**src/rtl/ibus_spi_flash.sv**
```systemverilog
// Read-only iBus slave: serves each 32-bit fetch with a SPI NOR READ (0x03),
// a 24-bit address and 32 data bits, then pulses wb_ack for one cycle.
module ibus_spi_flash #(
    parameter int unsigned CLK_DIV      = 1,
    parameter logic [23:0] FLASH_OFFSET = 24'h100000,
    parameter int unsigned CS_GAP       = 2
) (
    input  logic        wb_clk,
    input  logic        wb_rst,
    input  logic        wb_cyc,
    input  logic [31:0] wb_adr,
    output logic        wb_ack,
    output logic [31:0] wb_rdt,
    output logic        spi_cs_n,
    output logic        spi_sck,
    output logic        spi_mosi,
    input  logic        spi_miso
);

    localparam int unsigned      DIV_W    = (CLK_DIV > 1) ? $clog2(CLK_DIV) : 1;
    localparam int unsigned      GAP_W    = $clog2(CS_GAP + 1);
    localparam logic [DIV_W-1:0] DIV_LAST = DIV_W'(CLK_DIV - 1);
    localparam logic [GAP_W-1:0] GAP_INIT = GAP_W'(CS_GAP);
    localparam logic [7:0]       CMD_READ = 8'h03;

    typedef enum logic [1:0] {IDLE, SHIFT, ACK, GAP} state_t;

    state_t           state, state_nx;
    logic [63:0]      shreg, shreg_nx;
    logic [31:0]      rx, rx_nx;
    logic [6:0]       bit_cnt, bit_cnt_nx;
    logic [DIV_W-1:0] div_cnt, div_cnt_nx;
    logic [GAP_W-1:0] gap_cnt, gap_cnt_nx;
    logic             ack_nx;
    logic [31:0]      rdt_nx;
    logic             cs_n_nx, sck_nx, mosi_nx;

    logic [23:0]      flash_adr;
    logic             tick, last_bit;
    logic             unused_adr;

    // 24-bit add: carry out of bit 23 is dropped so the image offset wraps.
    assign flash_adr  = {wb_adr[23:2], 2'b00} + FLASH_OFFSET;
    assign tick       = (div_cnt == DIV_LAST);
    assign last_bit   = (bit_cnt == 7'd63);
    assign unused_adr = ^{wb_adr[31:24], wb_adr[1:0]};

    always_ff @(posedge wb_clk) begin
        if (wb_rst) begin
            state    <= GAP;
            gap_cnt  <= GAP_INIT;
            shreg    <= '0;
            rx       <= '0;
            bit_cnt  <= '0;
            div_cnt  <= '0;
            wb_ack   <= 1'b0;
            wb_rdt   <= '0;
            spi_cs_n <= 1'b1;
            spi_sck  <= 1'b0;
            spi_mosi <= 1'b0;
        end else begin
            state    <= state_nx;
            gap_cnt  <= gap_cnt_nx;
            shreg    <= shreg_nx;
            rx       <= rx_nx;
            bit_cnt  <= bit_cnt_nx;
            div_cnt  <= div_cnt_nx;
            wb_ack   <= ack_nx;
            wb_rdt   <= rdt_nx;
            spi_cs_n <= cs_n_nx;
            spi_sck  <= sck_nx;
            spi_mosi <= mosi_nx;
        end
    end

    always_comb begin
        state_nx = state;
        case (state)
            IDLE: begin
                if (wb_cyc) state_nx = SHIFT;
            end
            SHIFT: begin
                if (!wb_cyc)                          state_nx = GAP;
                else if (tick && spi_sck && last_bit) state_nx = ACK;
            end
            ACK: begin
                state_nx = GAP;
            end
            GAP: begin
                if (gap_cnt <= GAP_W'(1)) state_nx = IDLE;
            end
        endcase
    end

    always_comb begin
        shreg_nx   = shreg;
        rx_nx      = rx;
        bit_cnt_nx = bit_cnt;
        div_cnt_nx = div_cnt;
        gap_cnt_nx = gap_cnt;
        ack_nx     = 1'b0;
        rdt_nx     = '0;
        cs_n_nx    = 1'b1;
        sck_nx     = 1'b0;
        mosi_nx    = 1'b0;
        case (state)
            IDLE: begin
                if (wb_cyc) begin
                    shreg_nx   = {CMD_READ, flash_adr, 32'h0};
                    bit_cnt_nx = '0;
                    div_cnt_nx = '0;
                    cs_n_nx    = 1'b0;
                    mosi_nx    = CMD_READ[7];
                end
            end
            SHIFT: begin
                if (!wb_cyc) begin
                    gap_cnt_nx = GAP_INIT;
                end else begin
                    cs_n_nx    = 1'b0;
                    sck_nx     = spi_sck;
                    mosi_nx    = spi_mosi;
                    div_cnt_nx = tick ? '0 : div_cnt + 1'b1;
                    if (tick && !spi_sck) begin
                        sck_nx = 1'b1;
                        // bit_cnt 32..63 is the data phase
                        if (bit_cnt[5]) rx_nx = {rx[30:0], spi_miso};
                    end else if (tick) begin
                        sck_nx = 1'b0;
                        if (last_bit) begin
                            cs_n_nx = 1'b1;
                            mosi_nx = 1'b0;
                        end else begin
                            bit_cnt_nx = bit_cnt + 7'd1;
                            shreg_nx   = {shreg[62:0], 1'b0};
                            // low 32 bits of shreg are zero, so mosi idles low in the data phase
                            mosi_nx    = shreg[62];
                        end
                    end
                end
            end
            ACK: begin
                ack_nx     = 1'b1;
                // first byte on the wire lands in [7:0]
                rdt_nx     = {rx[7:0], rx[15:8], rx[23:16], rx[31:24]};
                gap_cnt_nx = GAP_INIT;
            end
            GAP: begin
                gap_cnt_nx = gap_cnt - 1'b1;
            end
        endcase
    end

endmodule
```
**config.mk**
```make
export PLATFORM = ihp-sg13g2
export DESIGN_NAME = ibus_spi_flash
export DESIGN_NICKNAME = d
export VERILOG_FILES = /design/src/rtl/ibus_spi_flash.sv
export SDC_FILE = /design/constraint.sdc
export NUM_CORES = 1
export LEC_CHECK = 0
export ABC_AREA = 1
export BUFFER_PORTS_ARGS = -buffer_cell sg13g2_buf_2
export CAP_MARGIN = 20
export CELL_PAD_IN_SITES_DETAIL_PLACEMENT = 0
export CELL_PAD_IN_SITES_GLOBAL_PLACEMENT = 2
export CORE_MARGIN = 35
export CORE_UTILIZATION = 38
export DETAILED_ROUTE_END_ITERATION = 12
export GPL_TIMING_DRIVEN = 0
export HOLD_SLACK_MARGIN = 0.08
export PLACE_DENSITY_LB_ADDON = 0.2
export SKIP_LAST_GASP = 1
export SLEW_MARGIN = 30
export SYNTH_ARGS = -nofsm -noshare
export SYNTH_HDL_FRONTEND = slang
export SYNTH_SLANG_ARGS = --single-unit
```
**constraint.sdc**
```tcl
create_clock -name wb_clk -period 1.4 [get_ports wb_clk]
set_input_delay 0.42 -clock wb_clk [delete_from_list [all_inputs] [get_ports wb_clk]]
set_output_delay 0.42 -clock wb_clk [all_outputs]
set_load 0.01 [all_outputs]
```
# Yosys cells after proc, flatten, opt, wreduce, memory -nomap -nowiden
# Index checks and enable logic that the tools add are counted.
# op_classes
n_addsub,4
multipliers,0
div,0
magnitude_cmp,1
eq_ne,13
shifts,0
muxes,33
bitwise,5
reduce_logical,15
# ops
cell,count
two-way mux 63 bit,5
case mux 63 bit (2 select lines),1
two-way mux 7 bit,5
adder 24 x 21 -> 24 bit (second input constant),1
inequality test 2 bit (second input constant),7
case mux 7 bit (2 select lines),1
two-way mux 1 bit,12
two-way mux 2 bit,5
case mux 2 bit (4 select lines),1
adder 7 x 1 -> 7 bit (second input constant),1
== test 7 x 6 -> 1 bit (second input constant),1
case mux 2 bit (3 select lines),1
AND reduction 3 bit,2
AND reduction 6 bit,1
NOT 1 bit,5
== test 2 bit (second input constant),2
case mux 1 bit (2 select lines),2
AND reduction 2 bit,2
AND reduction 4 bit,1
logical AND 1 bit,3
inequality test 3 bit (second input constant),1
nonzero test 3 bit,1
OR reduction 3 bit,1
== test 2 x 1 -> 1 bit (second input constant),1
8 further kinds,8
# word_totals
register_bits,143
latchBits,0
ramBits,0
rom_bits,0
output_inout_bits,36
elab_cells,82
mem_count,0

# Logic depth before layout (Yosys ltp)
# Gate-level depths: netlist of the first run.
# logic_depth
ltp_word,6
ltp_mapped,10

# Worst setup path after synthesis of the first run
# Ideal clock, no wire load.
# synth_timing
kind,input to register
from,input wb_cyc
to,register shreg[52]
t_arrival_ps,1085
t_required_ps,1274
path_slack_ps,188
stages,9
path_cell_list,inv_4 -> nor2_2 -> inv_2 -> a21oi_2 -> inv_2 -> a21oi_2 -> buf_8 -> nand2b_1 -> a21oi_1
# synth_via
elab_chain_cells,2
elab_cells_between_ends,3
classes_between,2 x eq/ne; 1 x reduce/logical
# synth_lines
element,line,text
start: declaration,10,"input logic wb_cyc,"
inequality test 2 bit (no source line),n/a,
AND reduction 6 bit (no source line) (*),n/a,
end signal: assignment,64,shreg <= shreg_nx;
end: declaration,29,"logic [63:0] shreg, shreg_nx;"
# Mark *: on every way between the ends. The rest lies on a longest branch, timed or not.
# A chain may end at the register's enable or synchronous reset.

# Worst setup path after layout of the first run
# layout_timing
from,register bit_cnt[1]
to,register bit_cnt[2]
# layout_via
elab_chain_cells,6
elab_cells_between_ends,9
classes_between,1 x add/sub; 2 x eq/ne; 5 x mux; 1 x reduce/logical
# layout_lines
element,line,text
start: declaration,31,"logic [6:0] bit_cnt, bit_cnt_nx;"
start signal: assignment,66,bit_cnt <= bit_cnt_nx;
adder 7 x 1 -> 7 bit,134,bit_cnt_nx = bit_cnt + 7'd1;
two-way mux 7 bit,130,if (last_bit) begin
two-way mux 7 bit,128,end else if (tick) begin
two-way mux 7 bit,124,if (tick && !spi_sck) begin
two-way mux 7 bit,117,if (!wb_cyc) begin
case mux 7 bit (2 select lines),106,case (state)
# Parallel ways exist; a longest one is shown, timed or not. The select of a mux whose other input is x is not followed.

==> results.sh, run 1 <==
export IMPL_hold_depth=2
export IMPL_tns_ns=0
export IMPL_grt_pass1_wl_um=24100
export IMPL_setup_viol=0
export IMPL_rsz0062_at_grt="true"
export IMPL_antenna_found_initial=0
export IMPL_peakVddDrop_v=0.00938
export IMPL_layout_drive_gt1_share_pct=16.7
export IMPL_slew_headroom_pct=91.4
export IMPL_path_max_fanout=8
export IMPL_ff2ff_path_depth=10
export IMPL_fanout_violations=1
export IMPL_grt_start_max_net_pins=17
export IMPL_power_density_mw_per_mm2=704
export IMPL_routed_wl_um=15800
export IMPL_crit_type="reg2reg"
export IMPL_p_leak_nw=707
export IMPL_htreeDepth=4
export IMPL_antenna_left=0
export IMPL_top_layer_used="Metal4"
export IMPL_synth_flop_cell="dfrbpq_1"
export IMPL_cp_data_arrival_time_ns=1.46
export IMPL_holdBufCountCts=0
export IMPL_die_h_um=220
export IMPL_netlist_top_cells_count="dfrbpq_1 (108), a21oi_1 (91), nor2_1 (51)"
export IMPL_cts_num_sinks=108
export IMPL_start_util_pct=39.8
export IMPL_worstPathRequired_ns=1.56
export IMPL_synthCells=492
export IMPL_worst_pin_slew_ns=0.215
export IMPL_cts_path_max_buffers=2
export IMPL_io_pins=72
export IMPL_fin_crit_ns=1.30
export IMPL_vias=3571
export IMPL_cts_tree="done"
export IMPL_insertion_delay_ns=0.31
export IMPL_core_mm2=0.0215
export IMPL_maxCapViolCount=0
export IMPL_wl_metal4_um=53
export IMPL_drt_iter0_markers=119
export IMPL_skew_ns=0.0153
export IMPL_design_area_mm2=0.0109
export IMPL_syn_area_per_cell_um2=17.4
export IMPL_synth_top_cell_by_area="dfrbpq_1"
export IMPL_wl_per_cell_um=22.2
export IMPL_fmax_ghz=0.770
export IMPL_root_buffer="buf_8"
export IMPL_synth_area_mm2=0.00857
export IMPL_io_buffers=60
export IMPL_metal3_length_um=7620
export IMPL_overflow=0
export IMPL_wl_metal2_um=8100
export IMPL_clkTransAtPathRegs_ns=0.03
export IMPL_area_growth_pct=27.6
export IMPL_crit_path_end_kind="flip-flop"
export IMPL_drtPass1Iterations=4
export IMPL_hold_path_class="reg2reg"
export IMPL_hold_viol=0
export IMPL_yosysWarnings=1
export IMPL_dp_hpwl_um=12700
export IMPL_drc=0
export IMPL_seq_area_frac_synth_pct=61.7
export IMPL_placed_area_mm2=0.0101
export IMPL_gp_congestion=0.489
export IMPL_start_kind="flip-flop"
export IMPL_slew_viol_final=0
export IMPL_final_min_period_over_clock_period_pct=92.8
export IMPL_synth_area_leaders="dfrbpq_1 (62%), a21oi_1 (9.6%), nor2_1 (4.3%)"
export IMPL_cts_buffers=17
export IMPL_netlist_area_leader_share_pct=61.7
export IMPL_yosysMostFrequentCell="dfrbpq_1"
export IMPL_synth_distinct_cells=25
export IMPL_violations="max-fanout violations"
export IMPL_tap_cells=0
export IMPL_num_rows=38
export IMPL_status="complete, but fails checks"
export IMPL_grt_usage_pct=4.40
export IMPL_die_x_um=220
export IMPL_ys_ff_latch=108
export IMPL_antennaDiodeCount=0
export IMPL_avgViaCountPerCell=5.02
export IMPL_first_global_vias=3788
export IMPL_nets=745
export IMPL_die_area_mm2=0.0485
## cell usage in the layout, fill, tap and decap left out, types with 2 or more instances in the layout
cell      netlist  routed
nand2_2         3       3
dfrbpq_1      108     105
buf_2           3      71
nand2b_1       21      21
nand3_1         9       9
nor3_1          7       7
inv_4           2       3
buf_4           5       6
a21oi_1        91      91
buf_16          0      16
a21o_1          2       2
nor2b_1        21      21
a21oi_2         2       2
buf_1          16      37
buf_8           6       8
o21ai_1        40      40
nand2_1        47      47
inv_1          42      46
nor2_1         51      51
tiehi           1     108
dfrbpq_2        0       3
nor2_2          4       4
nand4_1         5       5
inv_2           3       2
## kinds of logic after synthesis
group / Yosys count / synth area share, %
buf+inv: 77 / 7.35
other cells: 1 / 0.0847
flops: 108 / 61.7
simple gates: 170 / 16.2
compound gates: 136 / 14.6
## power by group
| part | switching, mW | internal (mW) |
|---|---|---|
| clock | 0.851 | 1.72 |
| sequential | 0.0502 | 4.30 |
| combinational | 0.465 | 0.314 |
| total | 1.37 | 6.33 |
## layer usage
| metal | up-vias | track usage, % |
|---|---|---|
| Metal1 | 2017 | - |
| Metal3 | 13 | 7.85 |
| Metal2 | 1541 | 9.94 |
| Metal4 | 0 | 0 |
| Metal5 | - | 0 |
## state kept, by name (all words and copies together), names as in the netlist
signal	count
wb_rdt	32
spi_sck	1
rx	32
spi_mosi	1
spi_cs_n	1
gap_cnt	2
wb_ack	1
shreg	29
bit_cnt	7
state	2
## worst paths after layout
| path | start | slack (ns) | endpoint |
|---|---|---|---|
| worst max-delay path | bit_cnt[1] | 0.10 | bit_cnt[2] |
| worst min-delay path | rx[8] | 0.28 | wb_rdt[16] |
| worst max register to register | bit_cnt[1] | 0.10 | bit_cnt[2] |
| worst min register to register | rx[8] | 0.28 | wb_rdt[16] |
## metrics by stage
stage               util [%]  hold slack, ns  cells  setup WS (ns)  total power, mW
finish                  50.8           0.280    711          0.101             7.70
detailed placement      47.0           0.277    688         -0.295             5.15
CTS                     50.6           0.286    709        0.00172             7.77
floorplan                  -           0.254    599          0.188             4.90
global placement        46.0           0.272    659        -0.0606             5.09
global route            50.8           0.257    711       -0.00616             7.99
## final cells by class
class                   count  area (um^2)
tie cells                 108          784
repair buffers             91          798
clock inverters             4         21.8
plain buffers              30          367
fillers                  1285        10600
multi-input cells         306         2640
inverters                  47          276
flip-flops and latches    108         5300
clock buffers              17          749
## critical path: stages, from the launching register on
cell and delay, ns:
dfrbpq_1 0.22, nand2_2 0.08, nor2b_2 0.08, nand3_1 0.14
nor2_2 0.11, nand2_2 0.08, nand2_2 0.09, buf_8 0.10
buf_2 0.13, nand2_1 0.07, a21oi_1 0.09
## what timing repair did
| item | 4_1_cts | 5_1_grt |
|---|---|---|
| endpoints found under the setup margin | 44 | 52 |
| pin swaps | 0 | 2 |
| setup buffers | 0 | 2 |
| resized for setup | 10 | 7 |
Note: power is estimated with default switching activity, not from simulation.
==> inputs of run 2 (changes only) <==
- CORE_MARGIN: 35 -> 25
- PLACE_DENSITY: not set -> 0.88
- PLACE_DENSITY_LB_ADDON: 0.2 -> not set
- clock period: 1.4 -> 1.3 ns (I/O delays scaled with it)
==> results.sh, run 2 (synthesis gave the netlist of run 1 again) <==
export IMPL_status="complete, but fails checks"
export IMPL_violations="max-fanout violations"
export IMPL_insertion_delay_ns=0.30
export IMPL_p_clk_share_pct=33.2
export IMPL_start_util_pct=38.9
export IMPL_hold_ws_ns=0.277
export IMPL_antenna_found_initial=0
export IMPL_grt_start_max_net_pins=17
export IMPL_p_int_mw=6.87
export IMPL_crit_type="reg2reg"
export IMPL_worst_pin_slew_ns=0.221
export IMPL_drc=0
export IMPL_io_pins=72
export IMPL_fanout_violations=1
export IMPL_routed_wl_um=16100
export IMPL_grt_usage_pct=5.55
export IMPL_grt_pass1_wl_um=25100
export IMPL_wl_per_cell_um=22.0
export IMPL_dpl_cell_count=688
export IMPL_fin_crit_ns=1.23
export IMPL_dp_worst_setup_slack_ns=-0.346
export IMPL_area_growth_pct=31.1
export IMPL_first_global_vias=3944
export IMPL_die_area_mm2=0.0401
export IMPL_final_cell_mix="tiehi (108), dfrbpq_1 (102), a21oi_1 (90)"
export IMPL_num_rows=39
export IMPL_gp_congestion=0.510
export IMPL_swShare_pct=18.2
export IMPL_overflow=0
export IMPL_fin_cells=734
export IMPL_die_x_um=200
export IMPL_drtPass1Iterations=4
export IMPL_die_h_um=200
export IMPL_cts_tree="done"
export IMPL_nets=768
export IMPL_setup_viol=0
export IMPL_drt_iter0_markers=174
export IMPL_crit_path_end_kind="flip-flop"
export IMPL_path_max_fanout=8
export IMPL_cts_num_sinks=108
export IMPL_seq_power_share_pct=55.7
export IMPL_slew_headroom_pct=91.2
export IMPL_cp_data_arrival_time_ns=1.41
export IMPL_hold_viol=0
export IMPL_htreeDepth=4
export IMPL_fmax_ghz=0.811
export IMPL_maxCapViolCount=0
export IMPL_root_buffer="buf_8"
export IMPL_start_kind="flip-flop"
export IMPL_skew_ns=0.0140
export IMPL_tap_cells=0
export IMPL_final_common_cell="tiehi"
export IMPL_power_switching_mw=1.52
export IMPL_final_min_period_over_clock_period_pct=94.9
export IMPL_combPwrFrac_pct=11.1
export IMPL_antenna_left=0
export IMPL_layout_drive_gt1_share_pct=18.1
export IMPL_setup_slack_ns=0.0663
export IMPL_post_route_util_pct=51.0
export IMPL_cts_path_max_buffers=2
export IMPL_total_power_mw=8.40
export IMPL_antennaDiodeCount=0
export IMPL_core_mm2=0.0220
export IMPL_cts_buffers=17
export IMPL_power_density_mw_per_mm2=748
export IMPL_p_leak_nw=730
export IMPL_holdBufCountCts=0
export IMPL_vias=3705
export IMPL_peakVddDrop_v=0.0116
export IMPL_avgViaCountPerCell=5.05
export IMPL_reg_top3="rx: 32 flops, wb_rdt: 32 flops, shreg: 29 flops"
export IMPL_worstPathRequired_ns=1.47
export IMPL_clkTransAtPathRegs_ns=0.03
export IMPL_dp_hpwl_um=12300
export IMPL_hold_path_class="reg2reg"
export IMPL_io_buffers=60
export IMPL_slew_viol_final=0
## run 2: area by class of cell
class,instances,area [um^2]
Fill cell,1279,10800
Clock buffer,17,749
Multi-Input combinational cell,306,2650
Tie cell,108,784
Buffer,30,376
Inverter,47,283
Timing Repair Buffer,114,1070
Sequential cell,108,5300
Clock inverter,4,21.8
## run 2: path summary, 6_finish.rpt
kind,slack (ns),cells after the start,endpoint,start
min,0.28,2,wb_rdt[4],rx[28]
max reg2reg,0.07,12,rx[12],state[0]
max,0.07,12,rx[12],state[0]
min reg2reg,0.28,2,wb_rdt[4],rx[28]
## run 2: routing by layer
layer / GRT usage [%] / wire length, um / vias up
Metal1: - / - / 2059
Metal2: 13.8 / 8870 / 1609
Metal3: 8.93 / 7050 / 37
Metal4: 0 / 210 / 0
Metal5: 0 / 0 / -
## run 2: critical path, stage by stage, from the launching register on
cell      delay [ns]
dfrbpq_2        0.20
inv_4           0.04
nor2_2          0.07
buf_8           0.09
inv_8           0.03
nor2_2          0.05
nand3_1         0.11
buf_4           0.12
buf_16          0.08
buf_4           0.08
buf_4           0.09
o21ai_1         0.11
a21oi_1         0.06
## run 2: timing repair
item	4_1_cts	5_1_grt
cloned	0	0
resized for setup	21	21
endpoints found under the setup margin	64	67
endpoints found under the hold margin	0	0
pin swaps	6	8
setup buffers	13	12
## run 2: through the flow
stage	cell area, um^2	setup TNS [ns]
floorplan	9350	0
global placement	9890	-3.26
detailed placement	10100	-23.53
CTS	11000	0
global route	11200	-0.0273
finish	11200	0
## run 2: power by group through the flow
stage	Clock (mW)	Combinational [mW]	Sequential, mW
floorplan	0	0.570	4.71
global placement	0	0.756	4.72
detailed placement	0	0.822	4.72
CTS	2.85	0.867	4.68
global route	2.97	1.05	4.68
finish	2.79	0.931	4.68
